<file path="src/rtl/logic_unit_arbiter.sv">
// rtl/logic_unit_arbiter.sv - round-robin arbiter sharing one bitwise logic unit between two requesters
// One result register serves both response channels; a grant may reload it on the cycle it drains.
module logic_unit_arbiter #(
  parameter int WIDTH = 32
) (
  input  logic             clk,
  input  logic             rst_n,
  input  logic             req0_valid,
  output logic             req0_ready,
  input  logic [1:0]       req0_op,
  input  logic [WIDTH-1:0] req0_a,
  input  logic [WIDTH-1:0] req0_b,
  input  logic             req1_valid,
  output logic             req1_ready,
  input  logic [1:0]       req1_op,
  input  logic [WIDTH-1:0] req1_a,
  input  logic [WIDTH-1:0] req1_b,
  output logic             resp0_valid,
  input  logic             resp0_ready,
  output logic [WIDTH-1:0] resp0_data,
  output logic             resp1_valid,
  input  logic             resp1_ready,
  output logic [WIDTH-1:0] resp1_data
);

  logic             res_full;
  logic             res_owner;
  logic             last_grant;
  logic [WIDTH-1:0] res_data;

  logic             full_nxt;
  logic             owner_nxt;
  logic             last_nxt;
  logic [WIDTH-1:0] data_nxt;

  logic             drain;
  logic             grant_ok;
  logic             winner;
  logic             accept;

  function automatic logic [WIDTH-1:0] logic_op(input logic [1:0]       op,
                                                input logic [WIDTH-1:0] a,
                                                input logic [WIDTH-1:0] b);
    case (op)
      2'b00:   logic_op = a & b;
      2'b01:   logic_op = a | b;
      2'b10:   logic_op = a ^ b;
      default: logic_op = ~(a | b);
    endcase
  endfunction

  always_ff @(posedge clk or negedge rst_n) begin
    if (!rst_n) begin
      res_full   <= 1'b0;
      res_owner  <= 1'b0;
      last_grant <= 1'b1;
      res_data   <= '0;
    end else begin
      res_full   <= full_nxt;
      res_owner  <= owner_nxt;
      last_grant <= last_nxt;
      res_data   <= data_nxt;
    end
  end

  always_comb begin
    drain     = res_full & (res_owner ? resp1_ready : resp0_ready);
    grant_ok  = ~res_full | drain;
    // Ties go to the requester not granted last; a lone requester always wins.
    winner    = (req0_valid & req1_valid) ? ~last_grant : req1_valid;
    accept    = grant_ok & (req0_valid | req1_valid);
    full_nxt  = res_full;
    owner_nxt = res_owner;
    last_nxt  = last_grant;
    data_nxt  = res_data;
    if (accept) begin
      full_nxt  = 1'b1;
      owner_nxt = winner;
      last_nxt  = winner;
      data_nxt  = winner ? logic_op(req1_op, req1_a, req1_b)
                         : logic_op(req0_op, req0_a, req0_b);
    end else if (drain) begin
      full_nxt = 1'b0;
    end
  end

  always_comb begin
    req0_ready  = accept & ~winner;
    req1_ready  = accept & winner;
    resp0_valid = res_full & ~res_owner;
    resp1_valid = res_full & res_owner;
    resp0_data  = res_data;
    resp1_data  = res_data;
  end

endmodule

</file>
<file path="config.mk">
export PLATFORM = ihp-sg13g2
export DESIGN_NAME = logic_unit_arbiter
export DESIGN_NICKNAME = d
export VERILOG_FILES = /design/src/rtl/logic_unit_arbiter.sv
export SDC_FILE = /design/constraint.sdc
export NUM_CORES = 1
export LEC_CHECK = 0
export ABC_AREA = 1
export BUFFER_PORTS_ARGS = -buffer_cell sg13g2_buf_2
export CAP_MARGIN = 20
export CORE_MARGIN = 30
export CORE_UTILIZATION = 52
export DETAILED_ROUTE_END_ITERATION = 7
export PLACE_DENSITY = 0.85
export SETUP_SLACK_MARGIN = 0.1
export SYNTH_ARGS = -nofsm -noshare
export SYNTH_HDL_FRONTEND = slang
export SYNTH_SLANG_ARGS = --single-unit
export TNS_END_PERCENT = 30
</file>
<file path="constraint.sdc">
create_clock -name clk -period 0.98 [get_ports clk]
set_input_delay 0.098 -clock clk [delete_from_list [all_inputs] [get_ports clk]]
set_output_delay 0.098 -clock clk [all_outputs]
set_load 0.01 [all_outputs]
</file>
After elaboration in Yosys (flattened, before gate mapping):

Index checks and enable logic that the tools add are counted.

* input bits: 138
* word-level logic and storage cells: 39
* output and inout bits: 68
* bits in registers: 35

* bitwise operators: 21
* equal/unequal tests: 4
* muxes and demuxes: 7
* reductions and logical operators: 3

Operators by type and width (count)
* case mux 32 bit (3 select lines): 2
* AND 32 bit: 2
* NOT 32 bit: 2
* OR 32 bit: 2
* XOR 32 bit: 2
* 2-to-1 mux 32 bit: 1
* AND 1 bit: 7
* equality test 2 x 1 -> 1 bit, second input constant: 2
* equality test 2 bit, second input constant: 2
* zero test 2 bit: 2
* 2-to-1 mux 1 bit: 4
* NOT 1 bit: 4
* OR 1 bit: 2
* nonzero test 2 bit: 1

Logic depth before layout (Yosys ltp):

Gate-level depths: netlist of run 1.

* depth in word-level cells: 5
* gate-level depth with buffers: 9
* gate-level depth less buffers: 8

Worst setup path before layout of run 1:

No wires, ideal clock.

* path kind: flip-flop to flip-flop
* start: reg res_owner
* end: reg res_data[22] (netlist: resp0_data[22])
* setup time: 0.119 ns
* buffers on the path: 3
* period minus slack after synthesis: 0.906 ns
* arrival time: 0.787 ns
* stages on the path, launching flop included: 10
* slack: 0.074 ns
* data required time: 0.861 ns
* cell sequence: dfrbpq_1 > inv_2 > nand3_1 > nand3_1 > buf_8 > nor2b_2 > buf_8 > buf_16 > nand2_2 > nand3_1

* word-level cells in the longest chain between the ends: 4

RTL lines
* from (decl): RTL line 27 `logic res_owner;`
* from (signal assigned): RTL line 60 `res_owner <= owner_nxt;`
* 2-to-1 mux 1 bit: RTL line 67 `drain = res_full & (res_owner ? resp1_ready : resp0_ready);`
* AND 1 bit: RTL line 67
* OR 1 bit: RTL line 68 `grant_ok = ~res_full | drain;`
* AND 1 bit: RTL line 71 `accept = grant_ok & (req0_valid | req1_valid);`
* to (signal assigned): RTL line 62 `res_data <= data_nxt;`
* to (decl): RTL line 29 `logic [WIDTH-1:0] res_data;`

No other way between the ends.
A chain may end at the register's enable or synchronous reset.

Final worst setup path of run 1:

* start: reg res_owner
* end: reg res_data[17] (netlist: resp0_data[17])

Same word-level chain as after synthesis.

==> run_results.csv, run 1 <==
group,metric,value,unit
detailed_routing,viasPerCell,5.09,
yosys,ys_warn_count,1,
clock_network,cts_buffer_depth,2,
sta,finalCriticalPeriod,1.08,ns
clock_network,worstSkewPairLatency,0.22,ns
clock_network,cts.htree.levels,3,
die,rows,32,
die,die_y,184,µm
worst_setup_path,arrival,1.19,ns
worst_setup_path,r2r_cells,10,
worst_setup_path,path_class,"flop to flop",
worst_setup_path,cp-startpoint,"res_owner",
yosys,synth.net_count,968,
sta,drv_fanout,0,
die,ios,206,
clock_network,cts_tree,"done",
yosys,syn_area_per_cell,9.66,µm²
worst_setup_path,worstPathRequired,1.08,ns
grt,grt_pass1_vias,5282,
clock_network,clk_pin_slew_worst_paths,0.05,ns
sta,rsz0062_at_grt,"true",
power,totalPowerFinal,8.20,mW
sta,fin_ws,-0.105,ns
power,vdd_drop_max,23.8,mV
worst_setup_path,r2r_end,"resp0_data[17]",
outcome,violations,"setup timing",
worst_setup_path,cp-start-kind,"flop",
detailed_routing,antenna_left,0,
yosys,synth_comb_area_leader,"simple AND/OR/NAND/NOR gates",
detailed_routing,route.detailed.drc,0,
worst_setup_path,cp-end-kind,"flop",
min_path,hold_path_class,"input port to async pin",
power,power_density,766,nW/µm²
place,dp_hpwl,20000,µm
yosys,synth_compound_area_frac,0.0439,
worst_setup_path,r2r_slack,-0.10,ns
grt,grt_pass1_wl,34900,µm
finish,diodes,0,
finish,drive_above_1_share,0.282,
finish,fin_nets,1207,
yosys,ys_types,20,
grt,grt_usage,0.0899,
die,die_w,184,µm
finish,layout_commonest_cell,"nand2_1",
power,p_leak,334,nW
yosys,seq_area_frac_synth,0.214,
yosys,synth-xor-area-share,0,
detailed_routing,wl_per_cell,22.0,µm
detailed_routing,via_count,5461,
sta,fin_crit_sh,1.11,
clock_network,cts.root.buffer_cell,"buf_4",
die,coreArea,15000,µm²
die,taps,0,
sta,worst_pin_slew,0.240,ns
place,port_buffers,205,
sta,slew_viol_final,0,
finish,layout_common_cells,"nand2_1, buf_2, nand3_1",
worst_setup_path,timing.rr.start,"res_owner",
die,start_util,0.535,
sta,fin_worst_skew,0.00544,ns
grt,grt_overflow,0,
yosys,synthCells,830,
die,die-area,33900,µm²
grt,antenna_found_initial,0,
finish,area_delta_synth_final,33.5,%
detailed_routing,routed_wirelength,23600,µm
yosys,synthTopCellsByArea,"nand2_1, dfrbpq_1, nand3_1, nor2_1, inv_1",
sta,fmaxAchievable,922,MHz
sta,final-hold-violation-count,0,
detailed_routing,first_pass_iters,5,
grt,grt_max_degree,9,
yosys,yosysTopAreaCellShare,0.350,
sta,maxSlewHeadroom,0.904,
clock_network,holdBufCountCts,0,
flow_run,drv_cap,0,
sta,finalSetupTns,-2.39,ns
yosys,yosysTopAreaCell,"nand2_1",
yosys,synth_simple_gate_area_share,0.601,
detailed_routing,drt_iter0_markers,277,
yosys,netlist_area,8020,µm²
sta,final-setup-viol-count,36,
worst_setup_path,cp_max_fo,8,
outcome,status,"finished, violations left",
place,gp_congestion,0.594,
yosys,synth-seq-cells,35,
finish,n_fill_cell,835,
clock_network,clkSinkCount,35,
yosys,synthMuxAreaShare,0,
clock_network,cts_buffers,9,
yosys,ys.flop_type,"dfrbpq_1",
-- synthesized netlist by cell type, types with 3 or more instances --
library cell and n:
a21oi_1 35, buf_1 42, buf_16 3, buf_2 16, buf_4 5, buf_8 3
dfrbpq_1 35, inv_1 68, inv_2 4, nand2_1 387, nand2_2 28, nand3_1 125
nor2_1 68, nor2b_1 3
-- worst max-delay path by stage --
stage                           to  slack [ns]  cells after the start
floorplan           resp0_data[10]        0.09                      9
global placement     resp0_data[9]        0.03                      6
detailed placement  resp0_data[15]       -0.03                      7
CTS                     req0_ready       -0.06                      7
global route        resp0_data[15]       -0.19                     10
finish              resp0_data[17]       -0.10                     10
-- area by class of cell --
| cell class | instances | area [µm²] | share of cell area |
|---|---|---|---|
| clock buffers | 9 | 131 | 0.0122 |
| clock inverters | 5 | 27.2 | 0.00254 |
| inverters | 72 | 399 | 0.0373 |
| multi-input cells | 654 | 5190 | 0.485 |
| flip-flops and latches | 35 | 1720 | 0.161 |
| repair buffers | 297 | 3240 | 0.302 |
-- cells by family (layout without fill, tap and decap cells) --
family | after synthesis | count (layout)
and+or+nand+nor | 616 | 616
buffers and inverters | 141 | 383
AOI/OAI and AO/OA | 38 | 38
DFF | 35 | 35
-- flip-flops by register name, summed over array words and instances (netlist names) --
register	cells
resp0_data	32
last_grant	1
res_full	1
res_owner	1
-- worst max-delay path, cell delays in order, from the launching register on --
cell and delay, ns:
dfrbpq_2 0.21, inv_2 0.03, nand3_1 0.06, buf_1 0.09
nand2_2 0.07, nor2_2 0.10, buf_2 0.10, buf_8 0.09
buf_8 0.08, nand3_1 0.08, nand3_1 0.05
-- power by group --
| group | total, mW | internal (mW) | switching, mW |
|---|---|---|---|
| logic | 4.19 | 2.20 | 1.99 |
| clock network | 0.738 | 0.353 | 0.385 |
| registers | 3.27 | 2.89 | 0.378 |
-- per-layer routing --
layer	wire, µm	GRT usage	vias to the layer above
Metal4	555	0.00196	0
Metal1	-	-	3043
Metal3	10500	0.144	107
Metal5	0	0	-
Metal2	12600	0.222	2311
-- what timing repair did --
action	CTS	global route
pin swaps	2	23
resized for setup	22	29
endpoints found under the setup margin	37	37
setup buffers	8	8
-- metrics by stage --
| stage | setup WS [ns] | cell area, µm² | cells | util | hold slack, ns |
|---|---|---|---|---|---|
| global placement | 0.0292 | 9990 | 1042 | 0.667 | 0.311 |
| global route | -0.186 | 10700 | 1072 | 0.714 | 0.105 |
| detailed placement | -0.0296 | 9990 | 1042 | 0.667 | 0.313 |
| CTS | -0.0567 | 10400 | 1064 | 0.695 | 0.110 |
| finish | -0.105 | 10700 | 1072 | 0.714 | 0.121 |
| floorplan | 0.0945 | 8020 | 830 | - | 0.195 |
No activity file was read; power rests on OpenSTA's default activity.
==> run 2, diff against run 1 <==
--- a/config.mk
+++ b/config.mk
@@ -13,6 +13,7 @@
 export DETAILED_ROUTE_END_ITERATION = 7
 export PLACE_DENSITY = 0.85
 export SETUP_SLACK_MARGIN = 0.1
+export SKIP_CTS_REPAIR_TIMING = 1
 export SYNTH_ARGS = -nofsm -noshare
 export SYNTH_HDL_FRONTEND = slang
 export SYNTH_SLANG_ARGS = --single-unit
==> run_results.csv, run 2 (synthesis results as in run 1) <==
group,metric,value,unit
outcome,status,"finished, violations left",
outcome,violations,"setup timing",
sta,fin_worst_skew,0.00491,ns
worst_setup_path,cp_max_fo,5,
grt,grt_pass1_wl,34200,µm
sta,slew_viol_final,0,
clock_network,cts.htree.levels,3,
finish,layout_commonest_cell,"nand2_1",
finish,final_cell_area,10500,µm²
clock_network,worstSkewPairLatency,0.22,ns
detailed_routing,wirelength_metal2,12300,µm
clock_network,cts.root.buffer_cell,"buf_4",
detailed_routing,viasPerCell,5.00,
place,port_buffers,205,
die,ios,206,
detailed_routing,drt_iter0_markers,238,
power,power_density,754,nW/µm²
finish,n_fill_cell,856,
detailed_routing,wl_per_cell,21.6,µm
worst_setup_path,arrival,0.95,ns
sta,worst_pin_slew,0.242,ns
finish,largest_reg_flops,32,
min_path,hold_path_class,"input port to async pin",
place,gp_congestion,0.594,
grt,grt_usage,0.0882,
sta,final-setup-viol-count,6,
die,die-area,33900,µm²
sta,fin_crit_sh,1.07,
finish,layout.area.seq,1720,µm²
place,dp_hpwl,20000,µm
sta,final-hold-violation-count,0,
worst_setup_path,path_class,"flop to output pin",
sta,finalCriticalPeriod,1.05,ns
finish,multiInputGateArea,5180,µm²
finish,area_delta_synth_final,30.7,%
power,p_leak,340,nW
worst_setup_path,r2r_slack,-0.01,ns
die,start_util,0.535,
detailed_routing,metal4WireLength,436,µm
detailed_routing,first_pass_iters,4,
finish,fin_nets,1200,
place,place_inst,1042,
sta,fin_ws,-0.0663,ns
sta,drv_fanout,0,
die,rows,32,
grt,grt_max_degree,9,
grt,grt_overflow,0,
detailed_routing,routed_wirelength,23000,µm
place,place_area,9990,µm²
finish,fin_cells,1065,
worst_setup_path,cp-start-kind,"flop",
sta,maxSlewHeadroom,0.904,
detailed_routing,route.detailed.drc,0,
die,die_y,184,µm
clock_network,cts_buffer_depth,2,
clock_network,cts_tree,"done",
detailed_routing,antenna_left,0,
worst_setup_path,cp-end-kind,"output pin",
worst_setup_path,worstPathRequired,0.88,ns
detailed_routing,wl_metal3,10300,µm
clock_network,cts_buffers,9,
flow_run,drv_cap,0,
sta,fmaxAchievable,956,MHz
grt,antenna_found_initial,0,
detailed_routing,top_layer,"Metal4",
finish,diodes,0,
grt,grt_pass1_vias,5192,
clock_network,clkSinkCount,35,
die,taps,0,
die,coreArea,15000,µm²
detailed_routing,via_count,5326,
sta,rsz0062_at_grt,"true",
die,die_w,184,µm
power,vdd_drop_max,25.7,mV
clock_network,clk_pin_slew_worst_paths,0.05,ns
finish,layout_common_cells,"nand2_1, buf_2, nand3_1",
finish,drive_above_1_share,0.271,
run 2: final timing paths:
| kind | startpoint | end | cells after the start |
|---|---|---|---|
| worst max-delay path | res_owner | req0_ready | 7 |
| worst min-delay path | rst_n | resp0_data[15] | 1 |
| worst max register to register | res_owner | resp0_data[30] | 9 |
| worst min register to register | last_grant | last_grant | 1 |
| max in group asynchronous | rst_n | resp0_data[4] | 2 |
| min in group clk | resp0_ready | res_full | 5 |
run 2: critical path, stage by stage, from the launching register on:
cell	delay [ns]
dfrbpq_2	0.21
inv_2	0.03
nand3_1	0.04
nand3_1	0.12
nor2b_2	0.09
buf_8	0.10
buf_16	0.07
buf_16	0.06
run 2: layout make-up:
cell class	count	area share
Timing Repair Buffer	290	0.289
Sequential cell	35	0.164
Clock buffer	9	0.0125
Clock inverter	5	0.00260
Multi-Input combinational cell	654	0.494
Inverter	72	0.0381
run 2: metrics by stage:
stage                     setup TNS (ns)  total power [mW]  utilization  setup WS [ns]  hold slack [ns]
after floorplan                        0              5.24            -         0.0945            0.195
after global placement                 0              6.69        0.667         0.0292            0.311
after detailed placement          -0.167              6.78        0.667        -0.0296            0.313
after CTS                         -0.664              7.52        0.677         -0.192            0.110
after global routing               -2.24              8.43        0.699         -0.142            0.105
final                            -0.0944              7.90        0.699        -0.0663            0.122
run 2: routing by layer:
metal   up-vias  track usage
Metal2     2230        0.217
Metal4        0      0.00131
Metal3       68        0.143
Metal1     3028            -
Metal5        -            0
run 2: power breakdown:
group | total (mW) | internal [mW] | switching (mW)
registers | 3.26 | 2.89 | 0.369
clock network | 0.745 | 0.353 | 0.392
logic | 3.89 | 1.98 | 1.91
total | 7.90 | 5.22 | 2.67
==> run 3, diff against run 2 <==
--- a/config.mk
+++ b/config.mk
@@ -8,7 +8,7 @@
 export ABC_AREA = 1
 export BUFFER_PORTS_ARGS = -buffer_cell sg13g2_buf_2
 export CAP_MARGIN = 20
-export CORE_MARGIN = 30
+export CORE_MARGIN = 22
 export CORE_UTILIZATION = 52
 export DETAILED_ROUTE_END_ITERATION = 7
 export PLACE_DENSITY = 0.85
==> run_results.csv, run 3 (synthesis results as in run 1) <==
group,metric,value,unit
worst_setup_path,cp-end-kind,"output pin",
detailed_routing,via_count,5418,
place,dp_hpwl,18500,µm
sta,final-hold-violation-count,0,
clock_network,cts.root.buffer_cell,"buf_4",
finish,n_fill_cell,829,
worst_setup_path,crit_path_max_incr_delay,0.21,ns
detailed_routing,first_pass_iters,4,
finish,drive_above_1_share,0.274,
grt,grt_usage,0.0999,
sta,fmaxAchievable,968,MHz
finish,layout_commonest_cell,"nand2_1",
worst_setup_path,timing.rr.start,"res_owner",
worst_setup_path,crit_slowest_cell,"dfrbpq_2",
worst_setup_path,cp_num_buf_inv,4,
die,ios,206,
finish,fin_cells,1072,
detailed_routing,wl_per_cell,19.8,µm
clock_network,clkSinkCount,35,
sta,fin_worst_skew,0.00606,ns
worst_setup_path,r2r_cells,9,
grt,antenna_found_initial,0,
worst_setup_path,r2r_slack,-0.05,ns
die,rows,32,
finish,multiInputGateArea,5190,µm²
worst_setup_path,arrival,0.94,ns
detailed_routing,viasPerCell,5.05,
die,die-area,28300,µm²
die,die_w,168,µm
sta,rsz0062_at_grt,"true",
worst_setup_path,path_cells,"inv_2 -> nand3_1 -> nand3_1 -> nor2b_2 -> buf_8 -> buf_16 -> buf_16",
die,taps,0,
worst_setup_path,path_class,"flop to output pin",
worst_setup_path,cp_max_fo,6,
die,coreArea,15000,µm²
detailed_routing,routed_wirelength,21200,µm
place,place_inst,1040,
finish,layout_common_cells,"nand2_1, buf_2, nand3_1",
grt,grt_pass1_vias,5354,
detailed_routing,route.detailed.drc,0,
sta,hold_ws,0.137,ns
power,vdd_drop_max,13.6,mV
clock_network,cts_buffers,9,
outcome,violations,"setup timing",
clock_network,clk_pin_slew_worst_paths,0.04,ns
die,start_util,0.535,
finish,layout.area.seq,1720,µm²
detailed_routing,antenna_left,0,
place,port_buffers,205,
finish,diodes,0,
finish,area_delta_synth_final,31.5,%
clock_network,cts_buffer_depth,2,
grt,grt_pass1_wl,32900,µm
sta,slew_viol_final,0,
finish,largest_reg_flops,32,
power,totalPowerFinal,7.81,mW
clock_network,cts.htree.levels,3,
sta,finalSetupTns,-0.649,ns
sta,fin_crit_sh,1.05,
outcome,status,"finished, violations left",
die,die_y,168,µm
worst_setup_path,worstPathRequired,0.88,ns
sta,finalCriticalPeriod,1.03,ns
worst_setup_path,cp.depth,7,
sta,final-setup-viol-count,19,
sta,maxSlewHeadroom,0.903,
power,power_density,741,nW/µm²
worst_setup_path,critical_path.top_delay_family,"buffers and inverters",
min_path,hold_path_class,"input port to async pin",
sta,worst_pin_slew,0.243,ns
grt,grt_max_degree,9,
flow_run,drv_cap,0,
power,p_leak,340,nW
clock_network,worstSkewPairLatency,0.22,ns
worst_setup_path,cp-start-kind,"flop",
grt,grt_overflow,0,
sta,fin_ws,-0.0534,ns
clock_network,cts_tree,"done",
detailed_routing,drt_iter0_markers,273,
place,gp_congestion,0.607,
finish,fin_nets,1205,
worst_setup_path,r2r_end,"resp0_data[3]",
sta,drv_fanout,0,
==> run 3: cell count changes in the layout (fill, tap and decap cells not counted) <==
| cell | previous run | this run |
|---|---|---|
| buf_4 | 11 | 16 |
| dfrbpq_2 | 2 | 1 |
| nand2_1 | 387 | 383 |
| dfrbpq_1 | 33 | 34 |
| buf_1 | 46 | 51 |
| nand2_2 | 28 | 32 |
| buf_2 | 216 | 212 |
| buf_8 | 22 | 25 |
| buf_16 | 4 | 2 |
==> run 3: area by class of cell <==
cell class              count  share of cell area
multi-input cells         654               0.493
repair buffers            295               0.290
clock inverters             5             0.00258
clock buffers              11              0.0138
flip-flops and latches     35               0.163
inverters                  72              0.0379
==> run 3: power breakdown <==
group          switching, mW  internal (mW)
logic                   1.85           1.93
registers              0.410           2.89
clock network          0.362          0.375
total                   2.62           5.19
==> run 3: metrics by stage <==
step                      area [µm²]  setup WS [ns]   util
after floorplan                 8020         0.0945      -
after global placement         10100         0.0433  0.671
after detailed placement       10100        -0.0560  0.672
after CTS                      10200         -0.207  0.684
after global routing           10500         -0.146  0.704
final                          10500        -0.0534  0.704
==> run 3: worst max path at each step <==
stage               start  slack, ns        endpoint
2_1_floorplan   res_owner       0.09  resp0_data[10]
3_3_place_gp    res_owner       0.04   resp0_data[9]
3_5_place_dp   req1_op[0]      -0.06  resp0_data[21]
4_1_cts         res_owner      -0.21      req0_ready
5_1_grt         res_owner      -0.15      req0_ready
6_report        res_owner      -0.05      req0_ready
==> run 3: routing by layer <==
layer	wire length, µm	vias to the layer above	global-route usage
Metal1	-	3046	-
Metal4	817	2	0.00416
Metal5	29	-	0
Metal3	9350	116	0.160
Metal2	11000	2254	0.245
